`config.mk`:
```
export PLATFORM = asap7
export DESIGN_NAME = router_reg_pkt
export DESIGN_NICKNAME = d
export VERILOG_FILES = /design/src/rtl/router_reg_pkt.sv
export SDC_FILE = /design/constraint.sdc
export NUM_CORES = 1
export LEC_CHECK = 0
export BUFFER_PORTS_ARGS = -buffer_cell BUFx2_ASAP7_75t_R
export CAP_MARGIN = 20
export CELL_PAD_IN_SITES_DETAIL_PLACEMENT = 1
export CELL_PAD_IN_SITES_GLOBAL_PLACEMENT = 1
export CORE_AREA = 1 1 10.9 11.1
export CORNER = BC
export DETAILED_ROUTE_END_ITERATION = 12
export DIE_AREA = 0 0 11.9 12.1
export PLACE_DENSITY_LB_ADDON = 0.1
export SYNTH_ARGS = -nofsm -noshare
export SYNTH_HDL_FRONTEND = slang
export SYNTH_SLANG_ARGS = --single-unit
```
`constraint.sdc`:
```
# times in ps, capacitances in fF
create_clock -name clock -period 580 [get_ports clock]
set_clock_uncertainty 20 [all_clocks]
set_input_delay 145 -clock clock [delete_from_list [all_inputs] [get_ports clock]]
set_output_delay 145 -clock clock [all_outputs]
set_load 0.5 [all_outputs]
```
`src/rtl/router_reg_pkt.sv`:
```
// Router register block: header/hold/check registers and the byte path to the output FIFO.
// Optional payload length check built only when ROUTER_REG_LEN_CHECK_EN is defined.
module router_reg_pkt #(
  parameter int DATA_W      = 8,
  parameter int ADDR_W      = 2,
  parameter int PARITY_MODE = 0
) (
  input  logic                     clock,
  input  logic                     reset,
  input  logic                     packet_valid,
  input  logic [DATA_W-1:0]        data,
  input  logic                     fifo_full,
  input  logic                     detect_add,
  input  logic                     lfd_state,
  input  logic                     ld_state,
  input  logic                     laf_state,
  input  logic                     lp_state,
  input  logic                     full_state,
  input  logic                     reset_int_reg,
  output logic [DATA_W-1:0]        dout,
  output logic                     dout_valid,
  output logic                     err,
  output logic                     parity_done,
  output logic                     low_packet_valid,
  output logic                     len_err,
  output logic [DATA_W-ADDR_W-1:0] byte_cnt
);

  localparam int CNT_W = DATA_W - ADDR_W;

  typedef enum logic [2:0] {
    OP_NONE, OP_DETECT, OP_LFD, OP_LD, OP_LAF, OP_LP, OP_RINT
  } op_e;

  op_e               w_op;
  logic [DATA_W-1:0] r_header;
  logic [DATA_W-1:0] r_check;
  logic [DATA_W-1:0] r_hold;
  logic              r_hold_vld;
  logic [DATA_W-1:0] r_dout;
  logic              r_dout_vld;
  logic              r_err;
  logic              r_pdone;
  logic              r_lpv;
  logic [CNT_W-1:0]  r_cnt;
  logic [CNT_W-1:0]  w_cnt_inc;

  // full_state is only consumed by an external FSM cross-check.
  logic w_unused_full;
  assign w_unused_full = full_state;

  function automatic logic [DATA_W-1:0] fold(input logic [DATA_W-1:0] acc,
                                             input logic [DATA_W-1:0] b);
    if (PARITY_MODE == 1) return acc + b;
    else                  return acc ^ b;
  endfunction

  // NOTE: every variable assigned in always_comb gets a default first, so no latch is inferred.
  always_comb begin
    w_op = OP_NONE;
    if      (detect_add)    w_op = OP_DETECT;
    else if (lfd_state)     w_op = OP_LFD;
    else if (ld_state)      w_op = OP_LD;
    else if (laf_state)     w_op = OP_LAF;
    else if (lp_state)      w_op = OP_LP;
    else if (reset_int_reg) w_op = OP_RINT;
  end

  assign w_cnt_inc = (r_cnt == {CNT_W{1'b1}}) ? r_cnt : r_cnt + CNT_W'(1);

  // NOTE: state uses non-blocking assignments; every register, including header/hold, is reset
  // so an aborted packet leaves nothing behind.
  always_ff @(posedge clock) begin
    if (reset) begin
      r_header   <= '0;
      r_check    <= '0;
      r_hold     <= '0;
      r_hold_vld <= 1'b0;
      r_dout     <= '0;
      r_dout_vld <= 1'b0;
      r_err      <= 1'b0;
      r_pdone    <= 1'b0;
      r_lpv      <= 1'b0;
      r_cnt      <= '0;
    end else begin
      r_dout_vld <= 1'b0;
      unique case (w_op)
        OP_DETECT: begin
          r_header   <= data;
          r_check    <= '0;
          r_cnt      <= '0;
          r_hold_vld <= 1'b0;
        end
        OP_LFD: begin
          r_dout     <= r_header;
          r_dout_vld <= 1'b1;
          r_check    <= r_header;
        end
        OP_LD: begin
          if (!packet_valid) r_lpv <= 1'b1;
          if (fifo_full) begin
            r_hold     <= data;
            r_hold_vld <= 1'b1;
          end else begin
            r_dout     <= data;
            r_dout_vld <= 1'b1;
            r_check    <= fold(r_check, data);
            r_cnt      <= w_cnt_inc;
          end
        end
        OP_LAF: begin
          if (r_hold_vld) begin
            r_dout     <= r_hold;
            r_dout_vld <= 1'b1;
            r_check    <= fold(r_check, r_hold);
            r_cnt      <= w_cnt_inc;
            r_hold_vld <= 1'b0;
          end
        end
        OP_LP: begin
          r_dout     <= data;
          r_dout_vld <= 1'b1;
          r_pdone    <= 1'b1;
          if (data != r_check) r_err <= 1'b1;
        end
        OP_RINT: begin
          r_err   <= 1'b0;
          r_pdone <= 1'b0;
          r_lpv   <= 1'b0;
        end
        default: ;
      endcase
    end
  end

`ifdef ROUTER_REG_LEN_CHECK_EN
  logic r_len_err;

  always_ff @(posedge clock) begin
    if (reset)
      r_len_err <= 1'b0;
    else if (w_op == OP_LP && r_cnt != r_header[DATA_W-1:ADDR_W])
      r_len_err <= 1'b1;
    else if (w_op == OP_RINT)
      r_len_err <= 1'b0;
  end

  assign len_err = r_len_err;
`else
  assign len_err = 1'b0;
`endif

  assign dout             = r_dout;
  assign dout_valid       = r_dout_vld;
  assign err              = r_err;
  assign parity_done      = r_pdone;
  assign low_packet_valid = r_lpv;
  assign byte_cnt         = r_cnt;

endmodule

```
==> flow_summary.yaml, run 1 <==
floorplanning:
  io_pins: 38
  initial_core_util_pct: 36.9
  placeableCoreArea_um2: 98.2
  row_count: 37
  die_w_um: 11.9
  die_y_um: 12.1
  die_area_um2: 144
power:
  p_total_uw: 241
  peakVddDrop_uv: 1300
  p_leak_uw: 0.0235
  power_per_cell_area_nw_per_um2: 5960
  p_int_uw: 171
  p_seq_share_pct: 51.0
  sw_frac_of_total_pct: 29.0
  clkPwrFrac_pct: 28.3
  pwr-share-comb_pct: 20.7
  switching_power_uw: 69.8
timing:
  hold_violations: 0
  tns_ps: 0
  slew_violations: 0
  fmax_mhz: 2860
  fin_crit_ps: 350
  final.setup.worst_slack_ps: 230
  tightest_slew_ps: 121
  post-route-period-util_pct: 60.3
  rsz0062_at_grt: "false"
  slew_headroom_pct: 62.2
  setup_viol: 0
  hold_slack_ps: 17.5
placed_design:
  hpwl_um: 569
  place.gp.congestion: 0.516
  port_buffers: 35
  post-place-ws_ps: 181
synth:
  synth_top_flop_cell: "DFFHQNx1"
  synth_nets: 312
  syn_inst: 293
  yosysSeqAreaShare_pct: 34.6
  synth_cell_types: 31
  ys_ff_latch: 43
  postSynthAreaPerCell_um2: 0.124
  synth_area_um2: 36.2
  async_reset_ff_share_pct: 0
  yosys_warnings: 1
cts:
  clockBufferDepth: 2
  cts_tree: "done"
  path_clk_slew_ps: 30
  cts-root-buf: "BUFx2"
  h-tree-depth: 2
  clkLatencyLatePin_ps: 42
  cts-buffers-inserted: 5
  hold_buffers: 0
  cts_sinks: 43
  cts_resized: 0
  cts_setup_buffers: 0
run:
  drv_cap: 0
critical_path:
  crit_type: "primary input to flip-flop"
  endpoint_kind: "flip-flop"
  arrival_ps: 362
  critPathRequiredTime_ps: 592
  crit_path_start_kind: "primary input"
  worstPathMaxFanout: 23
  reg2reg_slack_ps: 374
final_layout:
  nNetsFinal: 340
  layout-drive-gt1-share_pct: 31.7
  multi_input_area_um2: 19.8
  antenna_cells: 0
  area_delta_synth_final_pct: 11.7
  utilization_pct: 41.2
  regArea_um2: 12.5
  final_cell_mix: "54 x INVx1, 43 x DFFHQNx1, 40 x BUFx2"
  layout_commonest_cell: "INVx1"
  n_fill_cell: 653
status:
  status: "finished clean"
global_route:
  grt_pass1_wl_um: 1300
  grt_max_degree: 28
  first_global_vias: 2658
  globalRouteOverflowTotal: 0
  grt_use_total_pct: 7.20
routing:
  first_pass_iters: 3
  first_iter_violations: 47
  route.detailed.drc: 0
  viasPerCell: 6.68
  vias: 2647
  wl_um: 817
  antenna_left: 0
  avgRoutedWirePerCell_um: 2.06
min_path:
  hold_class: "flip-flop to flip-flop"
## final cells by class
type	instances	share of cell area (%)
multi-input combinational	179	49.0
sequential	43	31.0
timing repair buffer	37	6.74
inverter	54	5.84
tap	74	5.34
clock buffer	7	1.77
clock inverter	1	0.180
tie	1	0.108
## worst max-delay path: stages
cell and delay (ps):
BUFx2 35, NOR2x1 21, AND3x1 17, BUFx3 29, OR3x1 57, NOR2x1 26
AO32x1 24
## Yosys cell counts (2+ instances only)
master | instances | area share, %
INVx1 | 54 | 6.5
DFFHQNx1 | 43 | 35
AO21x1 | 22 | 5.3
OA211x2 | 22 | 7.1
NAND2x1 | 21 | 5.1
AOI21x1 | 15 | 4.8
BUFx2 | 12 | 2.4
NOR2x1 | 10 | 2.4
OR3x1 | 10 | 2.4
AND4x1 | 9 | 2.5
AO32x1 | 9 | 2.9
AND3x1 | 8 | 1.9
OA222x2 | 8 | 3.9
XOR2x2 | 8 | 3.5
AND2x2 | 7 | 1.7
AO221x1 | 6 | 2.4
OA21x2 | 6 | 1.7
AND5x1 | 3 | 0.97
AOI211x1 | 3 | 1.4
BUFx6f | 3 | 1.2
NOR3x1 | 2 | 0.89
OAI21x1 | 2 | 0.64
OR2x2 | 2 | 0.48
## metal layers
layer	global-route usage (%)	wire [µm]
M2	16.3	356
M4	2.36	48
M5	1.96	22
M7	0	0
M3	14.5	390
M6	0	0
## logic make-up after synthesis
logic type	after synthesis	share of synthesized area, %
other	1	0.121
buffers and inverters	70	10.5
AOI/OAI and AO/OA	93	30.2
DFF	43	34.6
xor gates and xnor gates	9	3.99
and+or+nand+nor	77	20.6
## per-stage QoR
step	instances	instance area, µm²
final	396	40.4
after global routing	396	40.4
after CTS	396	40.4
after detailed placement	388	39.7
after global placement	388	39.7
after floorplan	293	36.2
## final timing paths
path	end	startpoint	depth (start not counted)
setup reg to reg	r_check[4]$_SDFFE_PP0P_	r_hold_vld$_SDFFE_PP0P_	4
setup / recovery	r_check[5]$_SDFFE_PP0P_	detect_add	7
hold reg to reg	low_packet_valid$_SDFFE_PP0P_	low_packet_valid$_SDFFE_PP0P_	1
hold / removal	low_packet_valid$_SDFFE_PP0P_	low_packet_valid$_SDFFE_PP0P_	1
## flip-flops by register name (all words and copies together) (netlist names)
name / count
dout: 8
r_check: 8
r_header: 8
r_hold: 8
byte_cnt: 6
dout_valid: 1
err: 1
low_packet_valid: 1
parity_done: 1
r_hold_vld: 1
## power by group through the flow
stage | Combinational [µW] | Clock, µW | Sequential, µW
after detailed placement | 50.1 | 0 | 127
after CTS | 50.3 | 69.8 | 123
after floorplan | 40.2 | 0 | 127
after global routing | 52.6 | 73.9 | 123
final | 49.8 | 68.3 | 123
after global placement | 50.1 | 0 | 127
Note: power is estimated with default switching activity, not from simulation.
==> run 2, diff against run 1 <==
clock period = 290 ps   (was 580 ps; I/O delays follow)
==> flow_summary.yaml, run 2 (synthesized netlist as in run 1, its figures left out) <==
routing:
  m4_length_um: 56
  wl_um: 842
  first_iter_violations: 92
  first_pass_iters: 3
  antenna_left: 0
  vias: 2759
  viasPerCell: 6.85
  wl_m2_um: 365
  route.detailed.drc: 0
  avgRoutedWirePerCell_um: 2.09
  route.m3.wl_um: 395
power:
  sw_frac_of_total_pct: 30.0
  p_leak_uw: 0.0241
  switching_power_uw: 146
  peakVddDrop_uv: 2390
  p_int_uw: 340
  pwr-share-comb_pct: 21.1
  p_total_uw: 485
  p_seq_share_pct: 50.7
  power_per_cell_area_nw_per_um2: 11800
  clkPwrFrac_pct: 28.2
critical_path:
  rr_worst_depth: 5
  r2r-end: "byte_cnt[1]$_SDFFE_PP0P_"
  crit_type: "primary input to flip-flop"
  r2r_start: "byte_cnt[3]$_SDFFE_PP0P_"
  crit_family: "simple AND/OR/NAND/NOR gates"
  endpoint_kind: "flip-flop"
  crit_path_start_kind: "primary input"
  cp_common_cell: "NOR2x1"
  critPathRequiredTime_ps: 303
  slowest_stage: "AND3x1"
  reg2reg_slack_ps: 100
  slowest_delay_ps: 34
  critical_path_buf_inv_count: 2
  worstPathMaxFanout: 8
  arrival_ps: 232
  critical_path.cell_chain: "BUFx2 -> NOR2x1 -> AND3x1 -> OR3x1 -> BUFx3 -> NOR2x1 -> AO32x1"
cts:
  hold_buffers: 0
  cts-buffers-inserted: 5
  cts_resized: 0
  cts-root-buf: "BUFx2"
  path_clk_slew_ps: 33
  cts_setup_buffers: 0
  h-tree-depth: 2
  cts_tree: "done"
  clkLatencyLatePin_ps: 43
  cts_sinks: 43
  clockBufferDepth: 2
placed_design:
  port_buffers: 35
  place.gp.congestion: 0.519
  hpwl_um: 617
floorplanning:
  placeableCoreArea_um2: 98.2
  initial_core_util_pct: 36.9
  die_area_um2: 144
  die_y_um: 12.1
  row_count: 37
  die_w_um: 11.9
  io_pins: 38
min_path:
  hold_class: "flip-flop to flip-flop"
  min_delay_path_depth: 1
  holdPathEnd: "low_packet_valid$_SDFFE_PP0P_"
  holdCritStartpoint: "low_packet_valid$_SDFFE_PP0P_"
final_layout:
  antenna_cells: 0
  layout-drive-gt1-share_pct: 33.1
  area_delta_synth_final_pct: 13.4
  final_cell_mix: "54 x INVx1, 43 x DFFHQNx1, 40 x BUFx2"
  n_fill_cell: 640
  layout_commonest_cell: "INVx1"
  utilization_pct: 41.8
  nNetsFinal: 347
global_route:
  grt_pass1_wl_um: 1310
  grt_max_degree: 24
  m4_usage_pct: 2.19
  globalRouteOverflowTotal: 0
  m2_usage_pct: 17.3
  grt_use_total_pct: 7.26
  busiest_layer: "M2"
  first_global_vias: 2621
  m3_usage_pct: 13.9
status:
  status: "finished clean"
timing:
  setup_viol: 0
  hold_violations: 0
  tightest_slew_ps: 83.3
  rsz0062_at_grt: "false"
  slew_violations: 0
  post-route-period-util_pct: 75.2
  fmax_mhz: 4580
  fin_crit_ps: 218
  tns_ps: 0
  slew_headroom_pct: 74.0
run:
  drv_cap: 0
[run 2: layout make-up]
cell class                 count  area (µm²)  area share (%)
multi-input combinational    179        19.8            48.3
sequential                    43        12.5            30.6
timing repair buffer          44        3.34            8.13
inverter                      54        2.36            5.75
tap                           74        2.16            5.26
clock buffer                   6       0.598            1.46
clock inverter                 2       0.175           0.426
tie                            1      0.0437           0.107
[run 2: worst register-to-register path, stage delays in order (launching register included)]
cell,delay [ps]
DFFHQNx1,56
NOR2x1,14
AND5x1,22
OR5x1,36
XNOR2x2,23
AND2x2,14
[run 2: through the flow]
stage          hold WS, ps  instance area (µm²)  setup slack [ps]  cells
6_report              17.5                 41.0              71.8    403
5_1_grt               19.5                 41.0              66.9    403
4_1_cts               17.9                 41.0              71.9    403
3_5_place_dp          16.5                 40.3              21.8    395
3_3_place_gp          16.3                 40.3              25.1    395
2_1_floorplan         15.1                 36.2              46.8    293
[run 2: how the worst max path moves through the flow]
| stage | start | to | cells after the start |
|---|---|---|---|
| final | lfd_state | r_check[5]$_SDFFE_PP0P_ | 7 |
| after global routing | byte_cnt[4]$_SDFFE_PP0P_ | byte_cnt[4] | 2 |
| after CTS | lfd_state | r_check[5]$_SDFFE_PP0P_ | 7 |
| after detailed placement | lfd_state | r_check[5]$_SDFFE_PP0P_ | 7 |
| after global placement | lfd_state | r_check[5]$_SDFFE_PP0P_ | 7 |
| after floorplan | ld_state | r_check[7]$_SDFFE_PP0P_ | 7 |
[run 2: layer usage]
layer,vias to the layer above,part of all wire [%]
M7,-,0
M6,0,0
M5,0,2.9
M4,22,6.7
M3,118,47
M2,1515,43
M1,1104,-
[run 2: power by group through the flow]
stage                     sequential [µW]  clock (µW)  combinational, µW
after floorplan                       253           0               80.3
after CTS                             246         140                103
after global placement                254           0                102
final                                 246         137                102
after detailed placement              255           0                103
after global routing                  247         147                107
